**src/rtl/pcm_pkg.sv**
```systemverilog
// rtl/pcm_pkg.sv - shared PCM sample types and constants for the tone/serializer path
package pcm_pkg;

    localparam int PCM_WIDTH      = 16;
    localparam int PCM_STAT_WIDTH = 16;

    typedef logic [PCM_WIDTH-1:0] pcm_sample_t;

    // Increment that sticks at all-ones instead of wrapping.
    function automatic logic [PCM_STAT_WIDTH-1:0] sat_inc(input logic [PCM_STAT_WIDTH-1:0] v);
        return (v == {PCM_STAT_WIDTH{1'b1}}) ? v : v + 1'b1;
    endfunction

endpackage

```
**src/rtl/pcm_fifo_mem.sv**
```systemverilog
// rtl/pcm_fifo_mem.sv - DEPTH x WIDTH simple dual-port sample store with registered read
//
// Ports:
//   clk_i               clock, rising edge
//   aclr_i              sync active-low reset (read register only; storage is not cleared)
//   wr_en_i/wr_addr_i/wr_data_i  write port
//   rd_en_i/rd_addr_i   read request
//   rd_data_o           registered read data, holds when no read
module pcm_fifo_mem #(
    parameter int DEPTH = 16,
    parameter int WIDTH = 16,
    localparam int AW   = $clog2(DEPTH)
) (
    input  logic             clk_i,
    input  logic             aclr_i,
    input  logic             wr_en_i,
    input  logic [AW-1:0]    wr_addr_i,
    input  logic [WIDTH-1:0] wr_data_i,
    input  logic             rd_en_i,
    input  logic [AW-1:0]    rd_addr_i,
    output logic [WIDTH-1:0] rd_data_o
);

    logic [WIDTH-1:0] mem_q [DEPTH];
    logic [WIDTH-1:0] rd_data_q;

    always_ff @(posedge clk_i) begin
        if (wr_en_i) begin
            mem_q[wr_addr_i] <= wr_data_i;
        end
    end

    // When full with a simultaneous read and write, both addresses match;
    // the read returns the old entry, which is the correct FIFO order.
    always_ff @(posedge clk_i) begin
        if (!aclr_i) begin
            rd_data_q <= '0;
        end else if (rd_en_i) begin
            rd_data_q <= mem_q[rd_addr_i];
        end
    end

    assign rd_data_o = rd_data_q;

endmodule

```
**src/rtl/pcm_sample_fifo.sv**
```systemverilog
// rtl/pcm_sample_fifo.sv - single-clock PCM sample FIFO with early-full flag
//
// Optional statistics: define PCM_FIFO_STATS_EN to build overflow/underflow counters.
//
// Ports:
//   clk, aclr (sync active-low reset)
//   wr_en, wr_data          producer write strobe and sample
//   fifo_full               registered early-full (free entries <= FULL_SLACK)
//   rd_en                   consumer read request
//   rd_data, rd_valid       registered read sample and its one-cycle valid
//   fifo_empty, level       registered occupancy status
//   overflow_cnt            dropped writes (0 when stats not built)
//   underflow_cnt           rejected reads (0 when stats not built)
module pcm_sample_fifo
    import pcm_pkg::*;
#(
    parameter int DEPTH      = 16,
    parameter int WIDTH      = PCM_WIDTH,
    parameter int FULL_SLACK = 2,
    localparam int AW        = $clog2(DEPTH),
    localparam int LW        = AW + 1
) (
    input  logic                      clk,
    input  logic                      aclr,
    input  logic                      wr_en,
    input  logic [WIDTH-1:0]          wr_data,
    output logic                      fifo_full,
    input  logic                      rd_en,
    output logic [WIDTH-1:0]          rd_data,
    output logic                      rd_valid,
    output logic                      fifo_empty,
    output logic [LW-1:0]             level,
    output logic [PCM_STAT_WIDTH-1:0] overflow_cnt,
    output logic [PCM_STAT_WIDTH-1:0] underflow_cnt
);

    logic [AW-1:0] wr_ptr_q, wr_ptr_d;
    logic [AW-1:0] rd_ptr_q, rd_ptr_d;
    logic [LW-1:0] level_q, level_d;
    logic          full_q, full_d;
    logic          empty_q, empty_d;
    logic          rd_valid_q;
    logic          rd_ok, wr_ok, wr_drop, rd_reject;

    always_comb begin
        rd_ok     = rd_en && (level_q != '0);
        // A read at the same edge frees the slot, so a full FIFO still accepts.
        wr_ok     = wr_en && ((level_q != LW'(DEPTH)) || rd_ok);
        wr_drop   = wr_en && !wr_ok;
        rd_reject = rd_en && !rd_ok;

        wr_ptr_d = wr_ok ? wr_ptr_q + 1'b1 : wr_ptr_q;
        rd_ptr_d = rd_ok ? rd_ptr_q + 1'b1 : rd_ptr_q;

        level_d = level_q;
        if (wr_ok && !rd_ok) begin
            level_d = level_q + 1'b1;
        end else if (rd_ok && !wr_ok) begin
            level_d = level_q - 1'b1;
        end

        full_d  = (level_d >= LW'(DEPTH - FULL_SLACK));
        empty_d = (level_d == '0);
    end

    always_ff @(posedge clk) begin
        if (!aclr) begin
            wr_ptr_q   <= '0;
            rd_ptr_q   <= '0;
            level_q    <= '0;
            full_q     <= 1'b0;
            empty_q    <= 1'b1;
            rd_valid_q <= 1'b0;
        end else begin
            wr_ptr_q   <= wr_ptr_d;
            rd_ptr_q   <= rd_ptr_d;
            level_q    <= level_d;
            full_q     <= full_d;
            empty_q    <= empty_d;
            rd_valid_q <= rd_ok;
        end
    end

    pcm_fifo_mem #(
        .DEPTH (DEPTH),
        .WIDTH (WIDTH)
    ) u_mem (
        .clk_i     (clk),
        .aclr_i    (aclr),
        .wr_en_i   (wr_ok && aclr),
        .wr_addr_i (wr_ptr_q),
        .wr_data_i (wr_data),
        .rd_en_i   (rd_ok && aclr),
        .rd_addr_i (rd_ptr_q),
        .rd_data_o (rd_data)
    );

    assign fifo_full  = full_q;
    assign fifo_empty = empty_q;
    assign level      = level_q;
    assign rd_valid   = rd_valid_q;

`ifdef PCM_FIFO_STATS_EN
    logic [PCM_STAT_WIDTH-1:0] ovf_q, ovf_d;
    logic [PCM_STAT_WIDTH-1:0] unf_q, unf_d;

    always_comb begin
        ovf_d = wr_drop   ? sat_inc(ovf_q) : ovf_q;
        unf_d = rd_reject ? sat_inc(unf_q) : unf_q;
    end

    always_ff @(posedge clk) begin
        if (!aclr) begin
            ovf_q <= '0;
            unf_q <= '0;
        end else begin
            ovf_q <= ovf_d;
            unf_q <= unf_d;
        end
    end

    assign overflow_cnt  = ovf_q;
    assign underflow_cnt = unf_q;
`else
    logic unused_stats;
    assign unused_stats  = wr_drop ^ rd_reject;
    assign overflow_cnt  = '0;
    assign underflow_cnt = '0;
`endif

endmodule

```
**config.mk**
```make
export PLATFORM = asap7
export DESIGN_NAME = pcm_sample_fifo
export DESIGN_NICKNAME = d
export VERILOG_FILES = /design/src/rtl/pcm_pkg.sv /design/src/rtl/pcm_fifo_mem.sv /design/src/rtl/pcm_sample_fifo.sv
export SDC_FILE = /design/constraint.sdc
export NUM_CORES = 1
export LEC_CHECK = 0
export BUFFER_PORTS_ARGS = -buffer_cell BUFx2_ASAP7_75t_R
export CORE_ASPECT_RATIO = 1.4
export CORE_MARGIN = 1.2
export CORE_UTILIZATION = 41
export CORNER = WC
export DETAILED_ROUTE_END_ITERATION = 10
export PLACE_DENSITY = 0.69
export SYNTH_ARGS = -nofsm -noshare
export SYNTH_HDL_FRONTEND = slang
export SYNTH_SLANG_ARGS = --single-unit
```
**constraint.sdc**
```tcl
# times in ps, capacitances in fF
create_clock -name clk -period 425 [get_ports clk]
set_input_delay 0 -clock clk [delete_from_list [all_inputs] [get_ports clk]]
set_output_delay 0 -clock clk [all_outputs]
set_load 10 [all_outputs]
```
-- After elaboration in Yosys (flattened, before gate mapping)
Memory sizes are Yosys's and may differ from the RTL's. A register that Yosys moved wholly into a read port is not among the register bits.
Cells that the tools add are included.
- reductions and logical operators: 12
- add/sub/neg operators: 4
- magnitude comparators: 1
- eq/ne operators: 1
- muxes and demuxes: 4
- operators with widths (operator ; count):
    $mux W5 ; 2
    $add A4 B1 Y4 const B ; 2
    $logic_and A1 B1 Y1 ; 6
    $add A5 B1 Y5 const B ; 1
    $ge A5 B4 Y1 const B ; 1
    $logic_not A5 Y1 ; 1
    $ne A5 B5 Y1 const B ; 1
    $reduce_bool A5 Y1 ; 1
    $sub A5 B1 Y5 const B ; 1
    $logic_not A1 Y1 ; 3
    $mux W1 ; 2
    $logic_or A1 B1 Y1 ; 1
- register bits after elaboration: 16
- RAM bits: 256
- memories kept: 1
- memory list (name ; words ; bits a word ; read ports ; clocked after memory_dff ; wr ports ; line ; RTL):
    u_mem.mem_q ; 16 ; 16 ; 1 ; 1 ; 1 ; pcm_fifo_mem.sv:24 ; logic [WIDTH-1:0] mem_q [DEPTH];

-- Logic depth before layout (Yosys ltp)
Gate-level depths: netlist (run 1).
- word-level depth: 9
- depth in mapped cells: 8

-- Modules after synthesis
From an unflattened synthesis (run 1), not the netlist that was laid out.
- cells, all modules: 1534
- area total of the unflattened synthesis: 196.101 um2
- modules (own cells, without submodules) (module ; area an instance (um2) ; cells an instance ; times used ; sequential area each (um2)):
    pcm_fifo_mem ; 179.815 ; 1387 ; 1 ; 79.315
    pcm_sample_fifo ; 16.286 ; 147 ; 1 ; 4.666

-- Worst setup path before layout (run 1)
No wires, ideal clock.
- path type: register to register
- from: register level_q[3], in the netlist level[3]
- to: memory u_mem.mem_q[7][10]
- period minus slack after synthesis: 418.0 ps
- required time: 396.7 ps
- arrival time: 389.7 ps
- cell stages (with the launch flop): 8
- setup slack: 7.0 ps
- path buffers: 3
- library setup time: 28.3 ps
- cell sequence: DFFHQNx1 > AND4x1 > BUFx6f > AOI21x1 > BUFx6f > BUFx6f > AND3x1 > AO21x2
- word-level cells in the longest chain between the ends: 7
- elaborated cells between the ends (all ways): 8
- RTL lines (what ; line ; RTL):
    start, declared ; pcm_sample_fifo.sv:39 ; logic [LW-1:0] level_q, level_d;
    start signal, assigned ; pcm_sample_fifo.sv:77 ; level_q <= level_d;
    $reduce_bool A5 Y1 ; pcm_sample_fifo.sv:46 ; rd_ok = rd_en && (level_q != '0);
    $logic_and A1 B1 Y1 ; pcm_sample_fifo.sv:46 ;
    $logic_or A1 B1 Y1 * ; pcm_sample_fifo.sv:48 ; wr_ok = wr_en && ((level_q != LW'(DEPTH)) || rd_ok);
    $logic_and A1 B1 Y1 * ; pcm_sample_fifo.sv:48 ;
    $logic_and A1 B1 Y1 * ; pcm_sample_fifo.sv:90 ; .wr_en_i (wr_ok && aclr),
    $mux W1 * ; pcm_fifo_mem.sv:28 ; if (wr_en_i) begin
    $mux W1 (not written as such) * ; pcm_fifo_mem.sv:29 ; mem_q[wr_addr_i] <= wr_data_i;
    end, declared ; pcm_fifo_mem.sv:24 ;
Every way passes the cells marked *; elsewhere a longest branch is shown, timed or not.

==> results of run 1 <==
worst min-delay path, cell delays in order:
cell,delay (ps)
BUFx2,24
BUFx2,30
BUFx2,36
AND3x1,25
AO21x1,26
final cells by class:
type	count	area, sq um	share of cell area
timing repair buffer	189	18.4	0.0834
tap	192	5.60	0.0254
tie	32	1.40	0.00635
sequential	288	84.1	0.382
clock inverter	3	0.219	0.000993
multi-input combinational	997	97.2	0.441
inverter	163	7.19	0.0326
clock buffer	24	6.28	0.0285
kinds of logic (layout without fill, tap and decap cells):
kind of cell	after synthesis	after routing	share of synthesized area
simple gates	550	550	0.243
compound gates	440	440	0.230
buf+inv	333	379	0.105
flops	288	288	0.416
xor+xnor	7	7	0.00563
other cells	1	32	0.000216
metal layers:
| layer | vias to the layer above | part of all wire |
|---|---|---|
| M1 | 5431 | - |
| M2 | 7879 | 0.36 |
| M3 | 744 | 0.54 |
| M4 | 57 | 0.087 |
| M5 | 4 | 0.016 |
| M6 | 0 | 0.00043 |
| M7 | - | 0 |
layout by cell type, fill, tap and decap left out, types with 15 or more instances in the layout:
master / count
INVx1: 159
BUFx6f: 24
BUFx2: 123
BUFx3: 15
AND3x1: 88
NAND2x1: 181
OA211x2: 132
TIELOx1: 32
OA21x2: 64
AO21x1: 183
NOR2x1: 159
AO21x2: 24
OA31x2: 16
OR3x1: 73
DFFHQNx1: 285
worst paths after layout:
path / from / depth (start not counted) / endpoint / slack, ps
worst max-delay path: rd_ptr_q[0] / 8 / u_mem.rd_data_o[10] / -1
worst min-delay path: wr_data[8] / 5 / u_mem.mem_q[11][8] / 2
worst max register to register: rd_ptr_q[0] / 8 / u_mem.rd_data_o[10] / -1
worst min register to register: u_mem.mem_q[10][9] / 1 / u_mem.mem_q[10][9] / 76
power groups by stage:
stage	Clock (uW)	Sequential [uW]	Combinational, uW
2_1_floorplan	0	860	600
3_3_place_gp	0	867	674
3_5_place_dp	0	868	678
4_1_cts	462	847	688
5_1_grt	479	852	789
6_report	459	846	758
synth_stat cells, types with 2 or more instances:
cell      count
AO22x1        3
BUFx6f        7
XNOR2x2       6
AO21x2       24
AO21x1      183
NOR3x1        2
NAND2x2       4
BUFx2       118
AOI21x1       4
BUFx4f        4
BUFx12f       2
NOR2x1      159
AND3x2        2
OA21x2       64
OR3x1        73
OAI21x1       9
OR2x2         4
BUFx3        39
AND3x1       89
OA211x2     132
INVx1       162
DFFHQNx1    288
AND2x2       13
AND4x1        7
AND4x2        5
NAND2x1     187
AO32x1        3
OA31x2       16
what timing repair did:
item | CTS | global route
setup buffers | 0 | 8
gates resized for setup | 0 | 44
hold endpoints to repair | 261 | 0
hold buffers | 48 | 0
endpoints found under the setup margin | 0 | 40
through the flow:
step | cells | area (sq um) | hold WS, ps
4_1_cts | 1870 | 217 | 0.0451
5_1_grt | 1888 | 220 | 0.197
2_1_floorplan | 1650 | 203 | 12.7
3_3_place_gp | 1795 | 207 | 72.8
6_report | 1888 | 220 | 1.68
3_5_place_dp | 1795 | 207 | 73.1
state kept, by name, summed over array words and instances (netlist names):
| name | cells |
|---|---|
| u_mem.mem_q | 256 |
| u_mem.rd_data_o | 16 |
| level | 5 |
| rd_ptr_q | 4 |
| wr_ptr_q | 4 |
| fifo_empty | 1 |
| fifo_full | 1 |
| rd_valid | 1 |
==> metrics.md, run 1 <==
| Metric | Value |
|---|---|
| GRT Max-Usage Layer | M3 |
| Post-synth top flop | DFFHQNx1 |
| CTS buffer count | 16 |
| Starting Density | 0.417 |
| Vias per std cell | 7.48 |
| Clock share of power | 0.222 |
| Lkg Pwr | roughly 2.8 uW |
| RSZ-0062 raised after global routing | yes |
| Grt total ovfl | 0 |
| Crit path kind | reg -> reg |
| M3 Track Usage GR | 0.202 |
| CP endpoint kind | flop |
| Share of the synthesized area in the top cell type | 0.416 |
| Sum Neg Setup Slack | -2.67 ps |
| Root buf cell | BUFx8 |
| Final hold violations | 0 |
| Clock Skew | between 10 and 15 ps |
| Die ar. | roughly 610 sq um |
| CTS tree | done |
| Flop pwr share | 0.410 |
| Sequential fraction of the synthesis area | 0.416 |
| FFs w/ async S/R, synth | 0 |
| Fillers | ~2400 |
| Nets | between 1500 and 2000 |
| IO Count | 76 |
| First-pass GRT wire length | 6.81 mm |
| Core Footprint | about 480 sq um |
| HPWL after DPL | a little under 3 mm |
| Power share of the combinational group | 0.368 |
| Top post-synthesis cells by area | DFFHQNx1 (42%), NAND2x1 (8.1%), AO21x1 (7.9%) |
| WL/cell | between 2 and 2.5 um |
| Synth area leader | DFFHQNx1 |
| M4 routed wirelength | 403 um |
| Post-Synthesis Cells | ~1600 |
| Dpl ws | ~0.64 ps |
| Die Ht | 28.7 um |
| # setup viols final | 3 |
| Netlist cell types | 38 |
| Pre-Repair DR Iteration Count | 4 |
| Final worst path period share | 1.00 |
| Total clock sinks | between 200 and 300 |
| Share of cells above drive strength 1 | 0.297 |
| DRT M2 WL | 1.66 mm |
| Final Critical Period | about 430 ps |
| Psw | 652 uW |
| Area of the mapped netlist | between 200 and 250 sq um |
| DRC | 0 |
| Reg clk slew, reported paths | 26 ps |
| Number of buffers added on ports | 43 |
| Slowest library cell on the worst path | DFFHQNx3 |
| Clock latency on the worst-skew pair | around 120 ps |
| Slew headroom | 0.288 |
| CP Cell Sequence | BUFx6f > BUFx6f > BUFx12f > NAND2x2 > OA211x2 > OR3x1 > AND3x1 > OA31x2 |
| Htree depth | 1 |
| Ant. Diodes | 0 |
| Synthesis Warnings | 1 |
| Routed WL | 4.64 mm |
| FP Rows | 96 |
| Worst-path maximum fanout | 13 |
| Fmax | between 2 and 2.5 GHz |
| Sw frac | 0.316 |
| Crit path top cell by count | BUFx6f |
| Status | complete, but fails checks |
| Vias | approximately 14000 |
| Mean post-synth cell area | 0.125 sq um |
| Util after Layout | 0.455 |
| Placer Congestion | between 0.5 and 0.6 |
| 1st-iter DRT viols | slightly below 300 |
| Failing checks | negative setup slack |
| Critical Path Start Type | flop |
| Design Power | between 2000 and 2500 uW |
| WP data required | between 500 and 600 ps |
| Maximum VDD drop | roughly 3.4 mV |
| Largest net degree at the start of global routing | 49 |
| Buffers & Inverters on Critical Path | 3 |
| Clk buf depth | 3 |
| Cell family with most CP delay | flip-flops |
| Vias in the first global route | about 13000 |
| CP arrival | about 520 ps |
| Final setup margin | -1.39 ps |
| CP peak stage delay | between 100 and 150 ps |
| MaxCap Viol Count | 0 |
| M4 usage | 0.0117 |
| Tightest Hold Check Type | in -> reg |
| Die width | between 20 and 25 um |
| M3 WL post-DR | approximately 2.5 mm |
| Max-slew violations | 0 |
| M2 Use GR | 0.188 |
| Register bit count reported by yosys | roughly 290 |
| Cell-internal power | ~1400 uW |
| Area Overhead vs Synth | 9.05% |
| Post-route antenna net violation count | 0 |
| Least-Margin Pin Slew | 228 ps |
| Gr usage total | 0.0868 |
| Pwr dens | around 9400 mW/mm^2 |
Note: power is estimated with default switching activity, not from simulation.
==> run 2, diff against run 1 <==
--- a/config.mk
+++ b/config.mk
@@ -12,6 +12,7 @@
 export CORNER = WC
 export DETAILED_ROUTE_END_ITERATION = 10
 export PLACE_DENSITY = 0.69
+export SKIP_CTS_REPAIR_TIMING = 1
 export SYNTH_ARGS = -nofsm -noshare
 export SYNTH_HDL_FRONTEND = slang
 export SYNTH_SLANG_ARGS = --single-unit
==> run 2 against run 1 <==
  * The run still ends with negative setup slack unresolved
  * Register-to-register slack worse by 3 ps
  * Count of clock-buffer cells in the layout unchanged
  * Wire length grew 0.32%
  * Critical path depth stayed put
  * Sequential power barely moved
  * Combinational power hardly changed
  * Critical endpoint is now u_mem.rd_data_o[6]
  * Largest cell class unchanged
==> metrics.md, run 2 (synthesized netlist as in run 1, its figures left out) <==
| Metric | Value |
|---|---|
| Sum Neg Setup Slack | -19.9 ps (was -2.67 ps) |
| FF+latch area | 84.1 sq um (unchanged) |
| Core Footprint | 484 sq um (unchanged) |
| IO Count | 76 (unchanged) |
| Vias in the first global route | 12410 (was 12676) |
| Final hold violations | 0 (unchanged) |
| Vias per std cell | 7.48 (about the same) |
| Nets | 1712 (was 1707) |
| Crit path top cell by count | BUFx6f (unchanged) |
| Die Ht | 28.7 um (unchanged) |
| CP Cell Sequence | BUFx6f > BUFx6f > BUFx12f > NAND2x1 > OA211x2 > OR3x1 > AND3x1 > OA31x2 (was BUFx6f > BUFx6f > BUFx12f > NAND2x2 > OA211x2 > OR3x1 > AND3x1 > OA31x2) |
| CP peak stage delay | 116 ps (was 115 ps) |
| Design Power | 2060 uW (about the same) |
| Fmax | 2.33 GHz (was 2.35 GHz) |
| Commonest non-fill, non-tap cell in the layout | DFFHQNx1 (unchanged) |
| Post-route antenna net violation count | 0 (unchanged) |
| Most frequent cells in the layout | DFFHQNx1 (285), AO21x1 (183), NAND2x1 (181) (unchanged) |
| Crit path to | u_mem.rd_data_o[6] (was u_mem.rd_data_o[10]) |
| Failing checks | negative setup slack (unchanged) |
| Root buf cell | BUFx8 (unchanged) |
| First-pass GRT wire length | 6.72 mm (was 6.81 mm) |
| Max reg flops | 256 (unchanged) |
| Largest net degree at the start of global routing | 49 (unchanged) |
| Pre-Repair DR Iteration Count | 6 (was 4) |
| Lkg Pwr | 2.82 uW (was 2.81 uW) |
| Final worst path period share | 1.01 (was 1.00) |
| WL/cell | 2.46 um (about the same) |
| CP endpoint kind | flop (unchanged) |
| CP arrival | 527 ps (was 523 ps) |
| Slew headroom | 0.319 (was 0.288) |
| Ant. Diodes | 0 (unchanged) |
| Critical Path Start Type | flop (unchanged) |
| Crit path depth | 8 (unchanged) |
| Fillers | 2407 (was 2401) |
| Number of buffers added on ports | 43 (unchanged) |
| Worst hold path depth | 5 (unchanged) |
| Final setup margin | -4.79 ps (was -1.39 ps) |
| Routed WL | 4.65 mm (was 4.64 mm) |
| Worst-path maximum fanout | 13 (unchanged) |
| Slowest library cell on the worst path | DFFHQNx3 (unchanged) |
| Worst R2R Start | rd_ptr_q[0] (unchanged) |
| Tightest Hold Check Type | in -> reg (unchanged) |
| Final Critical Period | 430 ps (was 426 ps) |
| RR Endpoint | u_mem.rd_data_o[6] (was u_mem.rd_data_o[10]) |
| Pwr dens | 9350 mW/mm^2 (was 9370 mW/mm^2) |
| CTS buffer count | 16 (unchanged) |
| Multi-input logic area | 97.2 sq um (unchanged) |
| MaxCap Viol Count | 0 (unchanged) |
| Area Overhead vs Synth | 9.23% (was 9.05%) |
| Clk buf depth | 3 (unchanged) |
| Die ar. | 607 sq um (unchanged) |
| Status | complete, but fails checks (unchanged) |
| R2R Setup Slk | -5 ps (was -1 ps) |
| Area after DPL | 207 sq um (unchanged) |
| Least-Margin Pin Slew | 218 ps (was 228 ps) |
| Reg clk slew, reported paths | 28 ps (was 26 ps) |
| Clock latency on the worst-skew pair | 124 ps (was 123 ps) |
| Max-slew violations | 0 (unchanged) |
| HPWL after DPL | 2.89 mm (unchanged) |
| R2R depth | 8 (unchanged) |
| WP data required | 523 ps (was 522 ps) |
| Crit path kind | reg -> reg (unchanged) |
| RSZ-0062 raised after global routing | yes (unchanged) |
| Critical Path Start | rd_ptr_q[0] (unchanged) |
| Htree depth | 1 (unchanged) |
| CTS tree | done (unchanged) |
| Clock Skew | 13.3 ps (was 12.5 ps) |
| Cell family with most CP delay | flip-flops (unchanged) |
| Buffers & Inverters on Critical Path | 3 (unchanged) |
| Die width | 21.2 um (unchanged) |
| Gr usage total | 0.0858 (was 0.0868) |
| Placer Congestion | 0.559 (unchanged) |
| Most flops, register | u_mem.mem_q (unchanged) |
| DRC | 0 (unchanged) |
| Starting Density | 0.417 (unchanged) |
| Share of cells above drive strength 1 | 0.299 (was 0.297) |
| 1st-iter DRT viols | 274 (was 294) |
| # setup viols final | 8 (was 3) |
| Vias | 14158 (was 14115) |
| FP Rows | 96 (unchanged) |
| Total clock sinks | 288 (unchanged) |
| Final instance area | 221 sq um (was 220 sq um) |
| Grt total ovfl | 0 (unchanged) |
| Util after Layout | 0.456 (was 0.455) |
| WHS | 3.29 ps (was 1.68 ps) |
| Maximum VDD drop | 3.41 mV (was 3.40 mV) |
## run 2: changes by cell type in the layout (fill, tap and decap cells not counted), sizes merged
cell	delta
BUF	+5
## run 2: how the worst min path moves through the flow
stage | start | slack (ps) | end
floorplan | wr_data[1] | 13 | u_mem.mem_q[3][1]
global placement | wr_data[1] | 73 | u_mem.mem_q[3][1]
detailed placement | wr_data[12] | 73 | u_mem.mem_q[0][12]
CTS | wr_data[1] | -58 | u_mem.mem_q[3][1]
global route | wr_data[8] | 0.9 | u_mem.mem_q[15][8]
finish | wr_data[8] | 3 | u_mem.mem_q[11][8]
## run 2: metal layers
layer	GRT usage	wire, um	vias to the layer above
M7	0	0	-
M4	0.0117	417	56
M6	0	0	0
M2	0.188	1680	7867
M3	0.197	2480	794
M1	-	-	5441
M5	0.0147	71	0
## run 2: final cells by class
type,count,area share
Multi-Input combinational cell,997,0.440
Inverter,163,0.0326
Sequential cell,288,0.381
Clock buffer,24,0.0285
Clock inverter,3,0.000991
Tap cell,192,0.0254
Tie cell,32,0.00634
Timing Repair Buffer,194,0.0849
## run 2: where the power goes
group          internal (uW)  switching (uW)
clock                    243             216
sequential               786            59.2
combinational            379             378
total                   1410             653
## run 2: stage by stage
stage	setup slack, ps	cells
5_1_grt	-11.1	1893
6_report	-4.79	1893
3_3_place_gp	0.283	1795
3_5_place_dp	0.639	1795
4_1_cts	0.400	1822
2_1_floorplan	7.05	1650
## run 2: tightest hold or removal path: cells and delay by family
family,cells,cell delay (ps)
buffers and inverters,3,91
AO/OA/AOI/OAI,1,26
AND/OR/NAND/NOR,1,26
==> run 3, diff against run 2 <==
--- a/config.mk
+++ b/config.mk
@@ -5,13 +5,14 @@
 export SDC_FILE = /design/constraint.sdc
 export NUM_CORES = 1
 export LEC_CHECK = 0
-export BUFFER_PORTS_ARGS = -buffer_cell BUFx2_ASAP7_75t_R
 export CORE_ASPECT_RATIO = 1.4
 export CORE_MARGIN = 1.2
 export CORE_UTILIZATION = 41
 export CORNER = WC
 export DETAILED_ROUTE_END_ITERATION = 10
-export PLACE_DENSITY = 0.69
+export DONT_BUFFER_PORTS = 1
+export GPL_ROUTABILITY_DRIVEN = 0
+export PLACE_DENSITY = 0.68
 export SKIP_CTS_REPAIR_TIMING = 1
 export SYNTH_ARGS = -nofsm -noshare
 export SYNTH_HDL_FRONTEND = slang
==> run 3 against run 2 <==
  * The run now ends clean
  * Clock skew down 2.4 ps
  * Register-to-register slack better by 10 ps
  * Final cell count down 1.2%
  * Combinational power down 9.0%
  * Sequential power about the same
  * Largest cell class unchanged
  * Largest power group unchanged
==> metrics.md, run 3 (synthesized netlist as in run 1, its figures left out) <==
| Metric | Value |
|---|---|
| Clk buf depth | 3 (unchanged) |
| Root buf cell | BUFx8 (unchanged) |
| Clock share of power | 0.234 (was 0.223) |
| Area after DPL | 204 sq um (was 207 sq um) |
| RSZ-0062 raised after global routing | yes (unchanged) |
| WP data required | 523 ps (about the same) |
| Final worst path period share | 0.987 (was 1.01) |
| Fillers | 2330 (was 2407) |
| Core Footprint | 484 sq um (unchanged) |
| Vias in the first global route | 12131 (was 12410) |
| FF+latch area | 84.1 sq um (unchanged) |
| CP endpoint kind | flop (unchanged) |
| Htree depth | 1 (unchanged) |
| CTS buffer count | 16 (unchanged) |
| Die width | 21.2 um (unchanged) |
| 1st-iter DRT viols | 315 (was 274) |
| Slew headroom | 0.229 (was 0.319) |
| DRC | 0 (unchanged) |
| Pwr dens | 9250 mW/mm^2 (was 9350 mW/mm^2) |
| Most frequent cells in the layout | DFFHQNx1 (285), NAND2x1 (187), AO21x1 (183) (was DFFHQNx1 (285), AO21x1 (183), NAND2x1 (181)) |
| Psw | 634 uW (was 653 uW) |
| Worst-path maximum fanout | 21 (was 13) |
| Max-slew violations | 0 (unchanged) |
| Max reg flops | 256 (unchanged) |
| Fmax | 2.38 GHz (was 2.33 GHz) |
| Maximum VDD drop | 3.37 mV (was 3.41 mV) |
| Ant. Diodes | 0 (unchanged) |
| # setup viols final | 0 (was 8) |
| CP arrival | 517 ps (was 527 ps) |
| Final hold violations | 0 (unchanged) |
| Gr usage total | 0.0858 (about the same) |
| Dpl cells | 1765 (was 1795) |
| Starting Density | 0.417 (unchanged) |
| Area Overhead vs Synth | 7.33% (was 9.23%) |
| Multi-input logic area | 96.8 sq um (was 97.2 sq um) |
| Critical Path Start Type | flop (unchanged) |
| CTS tree | done (unchanged) |
| Number of buffers added on ports | 0 (was 43) |
| Largest net degree at the start of global routing | 38 (was 49) |
| HPWL after DPL | 2.91 mm (was 2.89 mm) |
| Die Ht | 28.7 um (unchanged) |
| Slowest library cell on the worst path | DFFHQNx3 (unchanged) |
| Pre-Repair DR Iteration Count | 4 (was 6) |
| CP Cell Sequence | BUFx6f > BUFx4f > NAND2x1 > OA211x2 > OR3x1 > AND3x1 > OA31x2 (was BUFx6f > BUFx6f > BUFx12f > NAND2x1 > OA211x2 > OR3x1 > AND3x1 > OA31x2) |
| Clock Skew | 10.9 ps (was 13.3 ps) |
| Clock latency on the worst-skew pair | 121 ps (was 124 ps) |
| Commonest non-fill, non-tap cell in the layout | DFFHQNx1 (unchanged) |
| Vias | 13690 (was 14158) |
| FP Rows | 96 (unchanged) |
| Cell family with most CP delay | flip-flops (unchanged) |
| Vias per std cell | 7.32 (was 7.48) |
| First-pass GRT wire length | 6.70 mm (was 6.72 mm) |
| Non-filler cells, final | 1871 (was 1893) |
| WL/cell | 2.42 um (was 2.46 um) |
| Util after Layout | 0.448 (was 0.456) |
| Routed WL | 4.53 mm (was 4.65 mm) |
| Most flops, register | u_mem.mem_q (unchanged) |
| Reg clk slew, reported paths | 25 ps (was 28 ps) |
| Buffers & Inverters on Critical Path | 2 (was 3) |
| Post-route antenna net violation count | 0 (unchanged) |
| MaxCap Viol Count | 0 (unchanged) |
| Final Critical Period | 419 ps (was 430 ps) |
| Grt total ovfl | 0 (unchanged) |
| Least-Margin Pin Slew | 247 ps (was 218 ps) |
| Nets | 1689 (was 1712) |
| IO Count | 76 (unchanged) |
| Status | finished, final reports clean (was complete, but fails checks) |
| Design Power | 2010 uW (was 2060 uW) |
| Die ar. | 607 sq um (unchanged) |
| Share of cells above drive strength 1 | 0.285 (was 0.299) |
| Crit path kind | reg -> reg (unchanged) |
| Sw frac | 0.316 (was 0.317) |
| Total clock sinks | 288 (unchanged) |
| CP peak stage delay | 116 ps (about the same) |
| Final instance area | 217 sq um (was 221 sq um) |
| Tightest Hold Check Type | in -> reg (unchanged) |
| Flop pwr share | 0.422 (was 0.410) |
| Lkg Pwr | 2.72 uW (was 2.82 uW) |
| Cell-internal power | 1370 uW (was 1410 uW) |
| Power share of the combinational group | 0.344 (was 0.367) |
-- run 3: cell types whose count changed in the layout (fill, tap and decap cells not counted), moves of 2 or more --
cell and delta:
BUFx12f -10, BUFx5 -2, NAND2x1 +6, BUFx4 -4
BUFx4f -8, BUFx2 -6, BUFx10 +2, NAND2x2 -6
BUFx6f +4
-- run 3: routing by layer --
layer | vias up | global-route usage | part of all wire | routed length (um)
M4 | 75 | 0.0176 | 0.080 | 363
M7 | - | 0 | 0 | 0
M6 | 0 | 0 | 0 | 0
M1 | 5396 | - | - | -
M2 | 7551 | 0.181 | 0.36 | 1650
M3 | 668 | 0.197 | 0.54 | 2430
M5 | 0 | 0.0167 | 0.019 | 86
-- run 3: worst paths after layout --
check,from,end,slack [ps],depth (start not counted)
max reg2reg,rd_ptr_q[0],u_mem.rd_data_o[8],6,7
min,wr_data[12],u_mem.mem_q[4][12],2,4
max,rd_ptr_q[0],u_mem.rd_data_o[8],6,7
min reg2reg,u_mem.mem_q[14][9],u_mem.mem_q[14][9],77,1
-- run 3: area by class of cell --
class,instances,share of cell area
clock buffers,24,0.0296
inverters,163,0.0331
clock inverters,4,0.00148
multi-input cells,997,0.447
flip-flops and latches,288,0.388
well taps,192,0.0258
repair buffers,171,0.0694
tie cells,32,0.00645
-- run 3: per-stage QoR --
stage / hold slack (ps) / setup TNS, ps / worst slack [ps]
6_report: 1.76 / 0 / 5.63
5_1_grt: -0.00389 / -5.33 / -2.76
4_1_cts: -121 / 0 / 4.58
3_5_place_dp: 9.44 / 0 / 7.10
3_3_place_gp: 8.23 / 0 / 10.8
2_1_floorplan: 12.7 / 0 / 7.05
-- run 3: power groups by stage --
stage	logic [uW]	clock network (uW)	registers (uW)
global route	721	489	851
floorplan	600	0	860
CTS	668	472	847
global placement	662	0	868
finish	690	470	846
detailed placement	666	0	868
-- run 3: worst min-delay path, stage by stage --
cell and delay [ps]:
BUFx2 23, BUFx2 27, BUFx2 51, AO21x1 42
